==> src/rtl/aes_ctrl_pkg.sv <==
// aes_ctrl_pkg: shared types and constants for the AES round controller.
//   aes_state_t  controller FSM state encoding
//   NR_128/192/256  legal AES round counts
//   legal_nr()   returns rounds if legal, otherwise the supplied default
package aes_ctrl_pkg;

    typedef enum logic [2:0] {
        ST_IDLE = 3'd0,
        ST_KEYX = 3'd1,
        ST_R0   = 3'd2,
        ST_RND  = 3'd3,
        ST_OUT  = 3'd4
    } aes_state_t;

    localparam logic [3:0] NR_128 = 4'd10;
    localparam logic [3:0] NR_192 = 4'd12;
    localparam logic [3:0] NR_256 = 4'd14;

    function automatic logic [3:0] legal_nr(input logic [3:0] rounds,
                                            input logic [3:0] dflt = NR_256);
        case (rounds)
            NR_128, NR_192, NR_256: legal_nr = rounds;
            default:                legal_nr = dflt;
        endcase
    endfunction

endpackage

==> src/rtl/aes_round_ctrl_if.sv <==
// aes_round_ctrl_if: request/response and datapath-control bundle of the
// AES round controller.
//   master: requester side (drives in_valid/in_new_key/rounds_in/out_ready)
//   slave : controller side (drives handshake responses and datapath strobes)
//
// Handshake semantics: a request transfers on a cycle where in_valid and
// in_ready are both high; a result transfers on a cycle where out_valid and
// out_ready are both high. A valid, once raised by the controller, is held
// with stable data until the matching ready is seen. in_ready is only ever
// high while the controller is idle.
interface aes_round_ctrl_if;
    logic       in_valid;
    logic       in_ready;
    logic       in_new_key;
    logic [3:0] rounds_in;
    logic       dp_load;
    logic       kx_en;
    logic [3:0] kx_idx;
    logic       rd_en;
    logic [3:0] rd_idx;
    logic       rd_first;
    logic       rd_last;
    logic       out_valid;
    logic       out_ready;
    logic       busy;

    modport master (
        output in_valid, in_new_key, rounds_in, out_ready,
        input  in_ready, dp_load, kx_en, kx_idx, rd_en, rd_idx,
               rd_first, rd_last, out_valid, busy
    );

    modport slave (
        input  in_valid, in_new_key, rounds_in, out_ready,
        output in_ready, dp_load, kx_en, kx_idx, rd_en, rd_idx,
               rd_first, rd_last, out_valid, busy
    );
endinterface

==> src/rtl/aes_round_cnt.sv <==
// aes_round_cnt: loadable 4-bit up-counter shared by key expansion and the
// round sequence, with a terminal compare against the active round count.
//   clk_in, rst_in  clock, asynchronous active-low reset
//   load, load_val  synchronous load (wins over inc)
//   inc             count up by one
//   nr              terminal value
//   cnt, at_nr      current count, cnt == nr
module aes_round_cnt (
    input  logic       clk_in,
    input  logic       rst_in,
    input  logic       load,
    input  logic [3:0] load_val,
    input  logic       inc,
    input  logic [3:0] nr,
    output logic [3:0] cnt,
    output logic       at_nr
);
    always_ff @(posedge clk_in or negedge rst_in) begin
        if (!rst_in)   cnt <= 4'd0;
        else if (load) cnt <= load_val;
        else if (inc)  cnt <= cnt + 4'd1;
    end

    assign at_nr = (cnt == nr);
endmodule

==> src/rtl/aes_round_ctrl.sv <==
// aes_round_ctrl: sequencing controller for the iterative AES datapath.
// Accepts a block request, runs a key-expansion pass when the key or round
// count changed, then the initial AddRoundKey and nr rounds, one per clock,
// and holds the result valid until consumed.
//   clk_in, rst_in  clock, asynchronous active-low reset
//   bus             aes_round_ctrl_if.slave (handshakes + datapath strobes)
//   state_dbg       current FSM state
module aes_round_ctrl
    import aes_ctrl_pkg::*;
#(
    parameter int NK__KEY_LENGTH = 8,
    parameter int NR__ROUNDS     = 14
) (
    input  logic             clk_in,
    input  logic             rst_in,
    aes_round_ctrl_if.slave  bus,
    output aes_state_t       state_dbg
);
    // Default round count: Nk+6 when that is a legal AES round count,
    // otherwise NR__ROUNDS. With Nk=8 this is 14.
    localparam logic [3:0] NR_DFLT =
        legal_nr(4'(NK__KEY_LENGTH + 6), 4'(NR__ROUNDS));

    aes_state_t state, state_nx;
    logic [3:0] nr_q, kx_nr_q;
    logic       key_ok_q;
    logic [3:0] cnt;
    logic       at_nr;
    logic       accept, need_kx, cnt_load, cnt_inc;
    logic [3:0] nr_sel, cnt_load_val;

    assign accept  = (state == ST_IDLE) && bus.in_valid;
    assign nr_sel  = legal_nr(bus.rounds_in, NR_DFLT);
    // Expanded keys are reusable only for the same key and the same nr.
    assign need_kx = bus.in_new_key || !key_ok_q || (nr_sel != kx_nr_q);

    // Counter restarts at 0 entering KEYX and at 1 entering RND (from R0).
    assign cnt_load     = (accept && need_kx) || (state == ST_R0);
    assign cnt_load_val = (state == ST_R0) ? 4'd1 : 4'd0;
    assign cnt_inc      = (state == ST_KEYX) || (state == ST_RND);

    aes_round_cnt u_cnt (
        .clk_in   (clk_in),
        .rst_in   (rst_in),
        .load     (cnt_load),
        .load_val (cnt_load_val),
        .inc      (cnt_inc),
        .nr       (nr_q),
        .cnt      (cnt),
        .at_nr    (at_nr)
    );

    // State register plus the per-request/key-cache registers.
    always_ff @(posedge clk_in or negedge rst_in) begin
        if (!rst_in) begin
            state    <= ST_IDLE;
            nr_q     <= NR_DFLT;
            kx_nr_q  <= NR_DFLT;
            key_ok_q <= 1'b0;
        end else begin
            state <= state_nx;
            if (accept) nr_q <= nr_sel;
            if (state == ST_KEYX && at_nr) begin
                key_ok_q <= 1'b1;
                kx_nr_q  <= nr_q;
            end
        end
    end

    // Next-state logic.
    always_comb begin
        state_nx = state;
        case (state)
            ST_IDLE: if (accept) state_nx = need_kx ? ST_KEYX : ST_R0;
            ST_KEYX: if (at_nr) state_nx = ST_R0;
            ST_R0:   state_nx = ST_RND;
            ST_RND:  if (at_nr) state_nx = ST_OUT;
            ST_OUT:  if (bus.out_ready) state_nx = ST_IDLE;
            default: state_nx = ST_IDLE;
        endcase
    end

    // Output decode: only in_ready/dp_load look at inputs.
    always_comb begin
        bus.in_ready  = 1'b0;
        bus.dp_load   = 1'b0;
        bus.kx_en     = 1'b0;
        bus.kx_idx    = 4'd0;
        bus.rd_en     = 1'b0;
        bus.rd_idx    = 4'd0;
        bus.rd_first  = 1'b0;
        bus.rd_last   = 1'b0;
        bus.out_valid = 1'b0;
        bus.busy      = (state != ST_IDLE);
        case (state)
            ST_IDLE: begin
                bus.in_ready = 1'b1;
                bus.dp_load  = accept;
            end
            ST_KEYX: begin
                bus.kx_en  = 1'b1;
                bus.kx_idx = cnt;
            end
            ST_R0: begin
                bus.rd_en    = 1'b1;
                bus.rd_first = 1'b1;
            end
            ST_RND: begin
                bus.rd_en   = 1'b1;
                bus.rd_idx  = cnt;
                bus.rd_last = at_nr;
            end
            ST_OUT:  bus.out_valid = 1'b1;
            default: ;
        endcase
    end

    assign state_dbg = state;
endmodule

==> src/flat_wrapper.sv <==
// flat-port wrapper written by rule: the top's interface ports become plain ports
module aes_round_ctrl_flat import aes_ctrl_pkg::*;
#(
    parameter int NK__KEY_LENGTH = 8,
    parameter int NR__ROUNDS     = 14
)
  (clk_in, rst_in, state_dbg, bus_in_valid, bus_in_new_key, bus_rounds_in, bus_out_ready, bus_in_ready, bus_dp_load, bus_kx_en, bus_kx_idx, bus_rd_en, bus_rd_idx, bus_rd_first, bus_rd_last, bus_out_valid, bus_busy);
  aes_round_ctrl_if bus_i ();
  input  logic clk_in;
  input  logic rst_in;
  output aes_state_t state_dbg;
  input wire logic [$bits(bus_i.in_valid)-1:0] bus_in_valid;
  input wire logic [$bits(bus_i.in_new_key)-1:0] bus_in_new_key;
  input wire logic [$bits(bus_i.rounds_in)-1:0] bus_rounds_in;
  input wire logic [$bits(bus_i.out_ready)-1:0] bus_out_ready;
  output wire logic [$bits(bus_i.in_ready)-1:0] bus_in_ready;
  output wire logic [$bits(bus_i.dp_load)-1:0] bus_dp_load;
  output wire logic [$bits(bus_i.kx_en)-1:0] bus_kx_en;
  output wire logic [$bits(bus_i.kx_idx)-1:0] bus_kx_idx;
  output wire logic [$bits(bus_i.rd_en)-1:0] bus_rd_en;
  output wire logic [$bits(bus_i.rd_idx)-1:0] bus_rd_idx;
  output wire logic [$bits(bus_i.rd_first)-1:0] bus_rd_first;
  output wire logic [$bits(bus_i.rd_last)-1:0] bus_rd_last;
  output wire logic [$bits(bus_i.out_valid)-1:0] bus_out_valid;
  output wire logic [$bits(bus_i.busy)-1:0] bus_busy;
  assign bus_i.in_valid = bus_in_valid;
  assign bus_i.in_new_key = bus_in_new_key;
  assign bus_i.rounds_in = bus_rounds_in;
  assign bus_i.out_ready = bus_out_ready;
  assign bus_in_ready = bus_i.in_ready;
  assign bus_dp_load = bus_i.dp_load;
  assign bus_kx_en = bus_i.kx_en;
  assign bus_kx_idx = bus_i.kx_idx;
  assign bus_rd_en = bus_i.rd_en;
  assign bus_rd_idx = bus_i.rd_idx;
  assign bus_rd_first = bus_i.rd_first;
  assign bus_rd_last = bus_i.rd_last;
  assign bus_out_valid = bus_i.out_valid;
  assign bus_busy = bus_i.busy;
  aes_round_ctrl #(.NK__KEY_LENGTH(NK__KEY_LENGTH), .NR__ROUNDS(NR__ROUNDS)) u_core (.clk_in(clk_in), .rst_in(rst_in), .bus(bus_i), .state_dbg(state_dbg));
endmodule
==> config.mk <==
export PLATFORM = asap7
export DESIGN_NAME = aes_round_ctrl_flat
export DESIGN_NICKNAME = d
export VERILOG_FILES = /design/src/rtl/aes_ctrl_pkg.sv /design/src/rtl/aes_round_ctrl_if.sv /design/src/rtl/aes_round_cnt.sv /design/src/rtl/aes_round_ctrl.sv /design/src/flat_wrapper.sv
export SDC_FILE = /design/constraint.sdc
export NUM_CORES = 1
export LEC_CHECK = 0
export BUFFER_PORTS_ARGS = -buffer_cell BUFx2_ASAP7_75t_R
export CORE_MARGIN = 1.2
export CORE_UTILIZATION = 52
export CORNER = TC
export CTS_BUF_LIST = BUFx8_ASAP7_75t_R BUFx16f_ASAP7_75t_R
export DETAILED_ROUTE_END_ITERATION = 10
export PLACE_DENSITY = 0.79
export SYNTH_ARGS = -nofsm -noshare
export SYNTH_HDL_FRONTEND = slang
export SYNTH_SLANG_ARGS = --single-unit
==> constraint.sdc <==
# times in ps, capacitances in fF
create_clock -name clk_in -period 330 [get_ports clk_in]
set_input_delay 82.5 -clock clk_in [delete_from_list [all_inputs] [get_ports clk_in]]
set_output_delay 82.5 -clock clk_in [all_outputs]
set_load 5 [all_outputs]
### Word-level counts from Yosys, hierarchy flattened

Index checks and enable logic that the tools add are counted.

* word-level logic and storage cells: 52
* input port bits: 9
* output and inout port bits: 19
* bits in registers: 16

* equal/unequal tests: 13
* reductions and logical operators: 14
* mux-type cells: 19
* $add $sub $neg: 1

Operators by type and width (number)
* $mux W4: 5
* $pmux W3 S5: 1
* $eq A4 B4 Y1 const B: 3
* $mux W3: 4
* $mux W1: 8
* $eq A3 B2 Y1 const B: 2
* $ne A2 B1 Y1 const B: 3
* $add A4 B1 Y4 const B: 1
* $eq A4 B4 Y1: 1
* $logic_or A1 B1 Y1: 4
* $ne A4 B4 Y1: 1
* $reduce_and A4 Y1: 1
* $eq A3 B1 Y1 const B: 1
* $eq A3 B3 Y1 const B: 1
* $logic_and A1 B1 Y1: 3
* $logic_not A3 Y1: 1
* $reduce_bool A3 Y1: 1
* $reduce_or A3 Y1: 1
* $mux W2: 1
* $ne A2 B2 Y1 const B: 1
* $reduce_bool A2 Y1: 1
* $reduce_or A2 Y1: 1
* $logic_not A1 Y1: 1

### Logic depth before layout (Yosys ltp)

Gate-level depths: netlist of the first run.

* depth in word-level cells: 8
* gate-level depth with buffers: 9
* depth with buffers taken out: 8

### Modules after synthesis

From an unflattened synthesis of the first run, not the netlist that was laid out.

* cells, all modules: 101
* area, all modules: 13.312 µm²

By module, submodules not included
* aes_round_ctrl: times used 1, seq. area each 3.033 µm², cells an instance 69, area an instance 8.486 µm²
* aes_round_cnt: times used 1, seq. area each 1.516 µm², cells an instance 32, area an instance 4.826 µm²

### Worst setup path after synthesis of the first run

Ideal clock, no wire load.

* path kind: reg2out
* start point: register u_core.state[1], in the netlist u_core.state_dbg[1]
* end point: output bus_kx_idx[3]
* arrival: 200.1 ps
* slack: 47.4 ps
* cell stages (with the launch flop): 6
* path buffers: 1
* data required time: 247.5 ps
* cell sequence: DFFASRHQNx1 BUFx4f INVx3 OR3x1 INVx2 AND2x2

* longest elaborated chain between the ends: 2

Ends and longest elaborated chain
* start: declaration: RTL line aes_round_ctrl.sv:24 `aes_state_t state, state_nx;`
* start signal: assignment: RTL line aes_round_ctrl.sv:61 `state <= state_nx;`
* $eq A3 B1 Y1: RTL line aes_round_ctrl.sv:95 `case (state)`
* $mux W4: RTL line aes_round_ctrl.sv:95
* end: declaration: RTL line flat_wrapper.sv:19 `output wire logic [$bits(bus_i.kx_idx)-1:0] bus_kx_idx;`

Every way passes these cells.

### Final worst setup path of the first run

* start point: register u_core.u_cnt.cnt[2]
* end point: output bus_rd_last

* longest elaborated chain between the ends: 2

Ends and longest elaborated chain
* start: declaration: RTL line aes_round_cnt.sv:15 `output logic [3:0] cnt,`
* start signal: assignment: RTL line aes_round_cnt.sv:20 `else if (load) cnt <= load_val;`
* start signal: assignment: RTL line aes_round_cnt.sv:21 `else if (inc) cnt <= cnt + 4'd1;`
* $eq A4 B4 Y1: RTL line aes_round_cnt.sv:24 `assign at_nr = (cnt == nr);`
* $mux W1: RTL line aes_round_ctrl.sv:95
* end: declaration: RTL line flat_wrapper.sv:23 `output wire logic [$bits(bus_i.rd_last)-1:0] bus_rd_last;`

Every way passes these cells.

==> flow_metrics.py, run 1 <==
metrics = {
    "worst_setup_path": {
        "crit_start": "u_core.u_cnt.cnt[2]$_DFFE_PN0P_",
        "timing.rr.start": "u_core.state_dbg[0]$_DFFE_PN0P_",
        "crit_path_end_kind": "primary output",
        "worstPathRequired_ps": 248,
        "cp-start-kind": "flip-flop",
        "cp.arrival_ps": 241,
        "path_class": "reg -> out",
        "crit_fanout": 3,
    },
    "grt": {
        "grt_pass1_wl_um": 433,
        "grt_max_degree": 13,
        "first_global_vias": 968,
        "grt_usage_pct": 6.08,
        "grt_overflow": 0,
    },
    "clock_network": {
        "cts_root_buffer": "BUFx8",
        "ctsLongestPathBuffers": 2,
        "htree_levels": 1,
        "cts.sinks": 12,
        "worstSkewPairLatency_ps": 42,
        "clk_pin_slew_ps": 12,
        "cts_tree": "done",
        "cts_buffers": 3,
    },
    "power_and_ir_drop": {
        "p_seq_share_pct": 23.3,
        "p_total_uw": 415,
        "peakVddDrop_mv": 9.74,
        "cellPowerDensity_mw_per_mm2": 23700,
        "pwr-share-clk_pct": 10.9,
        "comb_power_share_pct": 65.7,
        "power.internal_uw": 230,
        "power_switching_uw": 185,
        "p_leak_nw": 13.8,
        "swShare_pct": 44.5,
    },
    "timing": {
        "period_share_pct": 98.2,
        "setup_violations": 0,
        "finalHoldViolCount": 0,
        "relSlewSlack_pct": 81.3,
        "period_needed_ps": 324,
        "final.setup.tns_ps": 0,
        "fin_worst_skew_ps": 1.01,
        "fmax_mhz": 3090,
        "rsz0062_at_grt": "no",
        "worst_pin_slew_ps": 59.7,
        "drv_slew": 0,
        "whs_ps": 44.1,
    },
    "floorplan": {
        "start_util_pct": 55.2,
        "die_h_um": 7.49,
        "num_rows": 18,
        "design.die.area_um2": 56.1,
        "core_um2": 24.4,
        "die_w_um": 7.49,
        "io_pins": 28,
    },
    "final_layout": {
        "stdcell_count": 178,
        "drive_gt1_share_pct": 51.4,
        "area_delta_synth_final_pct": 30.2,
        "finalInstanceArea_um2": 17.5,
        "antenna_cells": 0,
        "fillCellCount": 153,
        "fin_nets": 153,
    },
    "drt": {
        "vias": 955,
        "routed_wl_um": 264,
        "firstDrtPassIters": 2,
        "wl_per_cell_um": 1.48,
        "antenna_left": 0,
        "drtIter0Drc": 4,
        "drc": 0,
        "viasPerCell": 5.37,
    },
    "synth": {
        "synth_comb_area_leader": "simple AND/OR/NAND/NOR gates",
        "synthCells": 98,
        "yosysSeqAreaShare_pct": 33.8,
        "synth-adder-area-share_pct": 0,
        "synth.distinct_cells": 32,
        "synth_compound_area_share_pct": 17.9,
        "synth_xor_area_share_pct": 8.44,
        "syn-cell-area_um2": 13.5,
        "ys_seq_elements": 12,
        "postSynthAreaPerCell_um2": 0.137,
        "yosysWarnings": 1,
        "synth-simple-area-share_pct": 28.1,
    },
    "min_path": {
        "hp-class": "in -> async",
    },
    "placed_design": {
        "dp.cells": 172,
        "io_buffer_count": 27,
        "gp_congestion": 0.471,
        "placed_area_um2": 16.7,
        "dp_hpwl_um": 217,
    },
    "status": {
        "outcome": "finished, final reports clean",
    },
    "flow_run": {
        "cap_violations": 0,
    },
}
layer usage:
metal	GRT usage, %	up-vias	wire (um)
M1	-	387	-
M2	11.0	500	90
M3	13.3	53	138
M4	2.32	15	21
M5	2.97	0	12
M6	0	0	0
M7	0	-	0
power by group through the flow:
stage	Sequential [mW]	Combinational [mW]	Clock, mW
2_1_floorplan	0.0936	0.229	0
3_3_place_gp	0.0994	0.262	0
3_5_place_dp	0.100	0.266	0
4_1_cts	0.0978	0.269	0.0456
5_1_grt	0.0987	0.286	0.0467
6_report	0.0969	0.273	0.0454
critical path: stages (launching register included):
cell,delay [ps]
DFFASRHQNx1,63
XNOR2x2,34
AND4x2,42
AND3x1,30
BUFx2,29
what timing repair did:
action                     4_1_cts  5_1_grt
hold buffers                     0        0
gates resized for setup          0        1
setup endpoints to repair        1        2
pin swaps                        0        0
setup buffers                    1        2
layout make-up:
cell class	count	area (um2)	share of cell area, %
multi-input cells	65	7.35	41.9
flip-flops and latches	12	4.55	25.9
repair buffers	34	2.64	15.0
well taps	36	1.05	5.99
inverters	16	0.904	5.15
clock buffers	3	0.525	2.99
tie cells	12	0.525	2.99
flip-flops by register name, indices dropped and copies added (netlist names):
signal and count:
u_core.u_cnt.cnt 4, u_core.state_dbg 3, u_core.kx_nr_q 2, u_core.nr_q 2, u_core.key_ok_q 1
cells in the final DEF (no fill, tap or decap), drive strengths merged, types with 3 or more instances in the layout:
cell        n
AND3        4
NOR2        9
AND2        7
BUF        37
AND4        3
DFFASRHQN  12
AOI21       3
XNOR2       5
TIEHI      12
OA21        7
NAND2      10
AO21        4
OR3         5
INV        16
through the flow:
step	setup slack, ps	util (%)
after floorplan	47.4	-
after global placement	47.0	68.3
after detailed placement	45.7	68.3
after CTS	1.25	71.1
after global routing	2.10	71.9
final	6.03	71.9
final timing paths:
kind                                                   end  slack (ps)  cells past startpoint
max                                            bus_rd_last           6                      4
min                            u_core.key_ok_q$_DFFE_PN0P_          44                      1
max reg2reg                u_core.state_dbg[1]$_DFFE_PN0P_          66                      6
min reg2reg                    u_core.key_ok_q$_DFFE_PN0P_          63                      1
max in group asynchronous       u_core.nr_q[2]$_DFFE_PN1P_         251                      1
min in group clk_in            u_core.key_ok_q$_DFFE_PN0P_          63                      1
synth_stat cells:
| cell | instances | area [um2] |
|---|---|---|
| DFFASRHQNx1 | 12 | 4.55 |
| INVx1 | 11 | 0.481 |
| NAND2x1 | 9 | 0.787 |
| NOR2x1 | 9 | 0.787 |
| OA21x2 | 7 | 0.714 |
| AND2x2 | 5 | 0.437 |
| OR3x1 | 5 | 0.437 |
| AO21x1 | 4 | 0.350 |
| XNOR2x2 | 4 | 0.642 |
| AOI21x1 | 3 | 0.350 |
| AND2x4 | 2 | 0.292 |
| AND3x2 | 2 | 0.204 |
| AND4x1 | 2 | 0.204 |
| AO31x2 | 2 | 0.467 |
| BUFx4f | 2 | 0.233 |
| INVx2 | 2 | 0.117 |
| XOR2x2 | 2 | 0.321 |
| AND3x1 | 1 | 0.0875 |
| AND3x4 | 1 | 0.204 |
| AND4x2 | 1 | 0.117 |
| AO32x2 | 1 | 0.131 |
| AOI211x1 | 1 | 0.175 |
| BUFx12f | 1 | 0.262 |
| BUFx6f | 1 | 0.146 |
| INVx3 | 1 | 0.0729 |
| INVx4 | 1 | 0.0875 |
| INVx8 | 1 | 0.146 |
| NAND2x2 | 1 | 0.146 |
| OA31x2 | 1 | 0.219 |
| OR2x2 | 1 | 0.0875 |
| TIEHIx1 | 1 | 0.0437 |
| XNOR2x1 | 1 | 0.175 |
cells by family (layout without fill, tap and decap cells):
group / Yosys count / after routing
other cells: 1 / 12
flops: 12 / 12
simple gates: 39 / 39
buf+inv: 20 / 53
xor+xnor: 7 / 7
compound gates: 19 / 19
Note: power is estimated with default switching activity, not from simulation.
==> inputs of run 2 (changes only) <==
GPL_TIMING_DRIVEN = 0   (was not set)
==> run 2 against run 1 <==
Against the previous run:
- non-clock buffer count increased by 2
- combinational power up 6%
- first-iteration DRC count rose to 3.3 times the previous value
- critical path type unchanged
- critical endpoint unchanged
- largest power group unchanged
- highest routed layer unchanged
==> flow_metrics.py, run 2 (synthesis results as in run 1) <==
metrics = {
    "drt": {
        "firstDrtPassIters": 2,
        "wl_m4_um": 25,
        "wl_per_cell_um": 1.40,
        "routed-wl-m3_um": 129,
        "drtIter0Drc": 13,
        "routed_wl_um": 254,
        "viasPerCell": 5.60,
        "vias": 1014,
        "drc": 0,
        "wl_m2_um": 89,
        "antenna_left": 0,
    },
    "worst_setup_path": {
        "cp_cell_sequence": "BUFx6f -> XNOR2x1 -> AND4x2 -> AND3x1 -> BUFx3",
        "crit_family": "simple AND/OR/NAND/NOR gates",
        "reg2reg_to": "u_core.state_dbg[1]$_DFFE_PN0P_",
        "crit_slowest_cell": "DFFASRHQNx1",
        "r2r_cells": 8,
        "worstPathRequired_ps": 248,
        "reg2reg_slack_ps": 72,
        "cp-start-kind": "flip-flop",
        "path_class": "reg -> out",
        "crit_fanout": 4,
        "max_stage_delay_ps": 58,
        "cp.arrival_ps": 240,
        "crit_buf_inv": 2,
        "crit_start": "u_core.u_cnt.cnt[1]$_DFFE_PN0P_",
        "timing.rr.start": "u_core.u_cnt.cnt[1]$_DFFE_PN0P_",
        "crit_path_end_kind": "primary output",
    },
    "timing": {
        "setup_violations": 0,
        "drv_slew": 0,
        "final.setup.tns_ps": 0,
        "period_needed_ps": 323,
        "fin_worst_skew_ps": 1.28,
        "rsz0062_at_grt": "no",
        "finalHoldViolCount": 0,
        "fmax_mhz": 3100,
        "whs_ps": 43.3,
        "period_share_pct": 97.7,
        "worst_pin_slew_ps": 59.0,
        "relSlewSlack_pct": 81.6,
    },
    "grt": {
        "grt_max_degree": 13,
        "grtUsagem4_pct": 2.53,
        "grt_pass1_wl_um": 442,
        "first_global_vias": 1033,
        "m2_usage_pct": 11.2,
        "grt.busiest_layer": "M3",
        "grt_usage_pct": 5.99,
        "m3_usage_pct": 13.3,
        "grt_overflow": 0,
    },
    "final_layout": {
        "top_register": "u_core.u_cnt.cnt",
        "area_delta_synth_final_pct": 34.6,
        "fillCellCount": 127,
        "fin_nets": 155,
        "final_common_cell": "BUFx2",
        "antenna_cells": 0,
        "drive_gt1_share_pct": 52.4,
        "largest_reg_flops": 4,
        "layout_common_cells": "26 x BUFx2, 12 x DFFASRHQNx1, 12 x TIEHIx1, 11 x INVx1",
        "stdcell_count": 181,
    },
    "floorplan": {
        "design.die.area_um2": 56.1,
        "core_um2": 24.4,
        "die_w_um": 7.49,
        "num_rows": 18,
        "io_pins": 28,
        "die_h_um": 7.49,
        "start_util_pct": 55.2,
    },
    "clock_network": {
        "cts.sinks": 12,
        "clk_pin_slew_ps": 12,
        "cts_buffers": 3,
        "htree_levels": 1,
        "worstSkewPairLatency_ps": 43,
        "cts_tree": "done",
        "cts_root_buffer": "BUFx8",
        "ctsLongestPathBuffers": 2,
    },
    "flow_run": {
        "cap_violations": 0,
    },
    "power_and_ir_drop": {
        "peakVddDrop_mv": 10.4,
        "cellPowerDensity_mw_per_mm2": 24200,
        "p_leak_nw": 14.9,
    },
    "status": {
        "outcome": "finished, final reports clean",
    },
    "placed_design": {
        "io_buffer_count": 27,
        "gp_congestion": 0.454,
        "dp.cells": 172,
        "dp_hpwl_um": 206,
    },
    "min_path": {
        "hp-class": "in -> async",
    },
}
[run 2: cell count changes in the layout (fill, tap and decap cells not counted), sizes merged]
cell and delta:
BUF +3
[run 2: metrics by stage]
stage / utilization [%] / area, um2 / total power [mW] / setup WS (ps)
floorplan: - / 14.0 / 0.322 / 47.4
detailed placement: 69.5 / 17.0 / 0.371 / 27.5
finish: 74.3 / 18.1 / 0.439 / 7.46
global placement: 69.5 / 17.0 / 0.367 / 30.0
global route: 74.3 / 18.1 / 0.456 / 1.42
CTS: 73.6 / 18.0 / 0.435 / 5.47
[run 2: metal layers]
layer / up-vias / part of all wire [%]
M3: 58 / 51
M2: 549 / 35
M7: - / 0
M1: 392 / -
M5: 0 / 3.9
M4: 15 / 9.8
M6: 0 / 0
[run 2: layout make-up]
type | count | area [um2] | share of cell area (%)
clock buffer | 4 | 0.700 | 3.86
multi-input combinational | 65 | 7.35 | 40.5
inverter | 16 | 0.904 | 4.98
buffer | 4 | 0.642 | 3.54
timing repair buffer | 32 | 2.42 | 13.3
sequential | 12 | 4.55 | 25.1
tie | 12 | 0.525 | 2.89
tap | 36 | 1.05 | 5.79
[run 2: worst max-delay path by stage]
stage,endpoint,slack [ps],cells past startpoint
floorplan,bus_kx_idx[3],47,5
global placement,bus_rd_last,30,4
detailed placement,bus_rd_last,27,4
CTS,bus_rd_last,5,5
global route,bus_kx_idx[3],1,6
finish,bus_rd_last,7,5
[run 2: repair_timing]
action,CTS,global route
hold buffers,0,0
endpoints found under the setup margin,2,1
setup buffers,3,2
pin swaps,2,0
resized for setup,2,0
[run 2: where the power goes]
group	leakage, nW	switching, mW	internal [mW]
clock	0.955	0.0156	0.0408
combinational	11.8	0.155	0.135
sequential	2.17	0.0181	0.0748
==> inputs of run 3 (changes only) <==
CORE_ASPECT_RATIO = 1.2   (was not set)
clock period = 310 ps   (was 330 ps; I/O delays follow)
==> run 3 against run 2 <==
Against the previous run:
- first-iteration DRC count rose by 15%
- core utilization increased by 4.5 points
- non-clock buffer count rose by 8
- largest power group unchanged
- cell count grew 6.6%
- largest cell class unchanged
- the flow now finishes with violations (negative setup slack)
- via count is 0.69% higher
==> flow_metrics.py, run 3 (synthesis results as in run 1) <==
metrics = {
    "status": {
        "outcome": "complete, but fails checks",
        "failed_checks": "negative setup slack",
    },
    "drt": {
        "routed-wl-m3_um": 159,
        "wl_m2_um": 102,
        "firstDrtPassIters": 2,
        "routed_wl_um": 293,
        "drtIter0Drc": 15,
        "wl_m4_um": 20,
        "wl_per_cell_um": 1.52,
        "antenna_left": 0,
        "vias": 1021,
        "viasPerCell": 5.29,
        "drc": 0,
    },
    "worst_setup_path": {
        "worstPathRequired_ps": 233,
        "reg2reg_slack_ps": 20,
        "reg2reg_to": "u_core.u_cnt.cnt[1]$_DFFE_PN0P_",
        "cp_cell_sequence": "BUFx6f -> XNOR2x1 -> AND4x2 -> AND3x1 -> BUFx3",
        "crit_path_end_kind": "primary output",
        "max_stage_delay_ps": 57,
        "r2r_cells": 9,
        "crit_slowest_cell": "DFFASRHQNx1",
        "timing.rr.start": "u_core.state_dbg[2]$_DFFE_PN0P_",
        "cp.arrival_ps": 239,
        "path_class": "reg -> out",
        "crit_fanout": 6,
        "cp-start-kind": "flip-flop",
    },
    "final_layout": {
        "top_register": "u_core.u_cnt.cnt",
        "drive_gt1_share_pct": 56.2,
        "antenna_cells": 0,
        "fin_nets": 163,
        "final_common_cell": "BUFx2",
        "multiInputGateArea_um2": 7.52,
        "finalInstanceArea_um2": 19.5,
        "register_area_um2": 4.55,
        "final_core_util_pct": 78.8,
        "fillCellCount": 130,
        "stdcell_count": 193,
        "layout_common_cells": "21 x BUFx2, 13 x BUFx3, 12 x DFFASRHQNx1, 12 x TIEHIx1, 11 x INVx1",
        "area_delta_synth_final_pct": 45.0,
        "largest_reg_flops": 4,
    },
    "timing": {
        "period_share_pct": 102,
        "relSlewSlack_pct": 80.9,
        "whs_ps": 38.2,
        "final.setup.tns_ps": -17.4,
        "setup_violations": 6,
        "period_needed_ps": 317,
        "worst_pin_slew_ps": 61.2,
        "postLayoutSetupSlackWorst_ps": -6.99,
        "rsz0062_at_grt": "yes",
        "fin_worst_skew_ps": 1.10,
        "finalHoldViolCount": 0,
        "drv_slew": 0,
        "fmax_mhz": 3150,
    },
    "power_and_ir_drop": {
        "p_total_uw": 504,
        "peakVddDrop_mv": 12.5,
        "cellPowerDensity_mw_per_mm2": 25800,
        "p_leak_nw": 17.6,
    },
    "placed_design": {
        "dp.cells": 176,
        "gp_congestion": 0.477,
        "placed_area_um2": 17.1,
        "io_buffer_count": 27,
        "pre_cts_slack_ps": 14.6,
        "dp_hpwl_um": 213,
    },
    "clock_network": {
        "clk_pin_slew_ps": 12,
        "worstSkewPairLatency_ps": 43,
        "cts.sinks": 12,
        "ctsLongestPathBuffers": 2,
        "cts_root_buffer": "BUFx8",
        "cts_tree": "done",
        "cts_buffers": 3,
        "htree_levels": 1,
    },
    "floorplan": {
        "start_util_pct": 54.4,
        "design.die.area_um2": 56.2,
        "num_rows": 20,
        "die_h_um": 7.98,
        "io_pins": 28,
        "die_w_um": 7.05,
        "core_um2": 24.8,
    },
    "grt": {
        "grt_pass1_wl_um": 462,
        "grt_usage_pct": 6.77,
        "grt_overflow": 0,
        "first_global_vias": 1008,
        "grt_max_degree": 13,
    },
    "flow_run": {
        "cap_violations": 0,
    },
    "min_path": {
        "hp-class": "in -> async",
    },
}
==> run 3: changes by cell type in the layout (fill, tap and decap cells not counted), sizes merged <==
| cell | before | now |
|---|---|---|
| BUF | 40 | 48 |
==> run 3: metal layers <==
layer,up-vias,global-route usage (%),share of wire (%)
M1,409,-,-
M2,547,12.2,35
M3,50,16.0,54
M4,15,2.14,6.8
M5,0,2.36,3.8
M6,0,0,0
M7,-,0,0
==> run 3: layout make-up <==
cell class                      instances  share of cell area (%)
Buffer                                  4                    3.28
Sequential cell                        12                    23.3
Clock buffer                            4                    3.58
Tie cell                               12                    2.69
Timing Repair Buffer                   40                    18.0
Inverter                               16                    4.70
Tap cell                               40                    5.97
Multi-Input combinational cell         65                    38.5
==> run 3: how the worst max path moves through the flow <==
stage	startpoint	end	cells past startpoint
finish	u_core.u_cnt.cnt[1]$_DFFE_PN0P_	bus_rd_last	5
global route	u_core.u_cnt.cnt[1]$_DFFE_PN0P_	bus_rd_last	5
CTS	u_core.u_cnt.cnt[1]$_DFFE_PN0P_	bus_rd_last	5
detailed placement	u_core.u_cnt.cnt[2]$_DFFE_PN0P_	bus_rd_last	4
global placement	u_core.u_cnt.cnt[2]$_DFFE_PN0P_	bus_rd_last	4
floorplan	u_core.state_dbg[1]$_DFFE_PN0P_	bus_kx_idx[3]	5
==> run 3: timing repair <==
action,4_1_cts,5_1_grt
resized for setup,15,7
setup endpoints to repair,6,7
endpoints found under the hold margin,0,0
pin swaps,2,4
setup buffers,7,6
hold buffers,0,0
==> run 3: power breakdown <==
| group | leakage (nW) | switching (mW) | internal, mW | total [mW] |
|---|---|---|---|---|
| Combinational | 14.4 | 0.178 | 0.166 | 0.344 |
| Sequential | 2.17 | 0.0195 | 0.0796 | 0.0991 |
| Clock | 0.955 | 0.0173 | 0.0435 | 0.0608 |
==> run 3: critical path: cells and delay by family (launching register included) <==
kind | cells | cell delay (ps)
xor+xnor | 1 | 22
simple gates | 2 | 68
buf+inv | 2 | 48
flops | 1 | 57
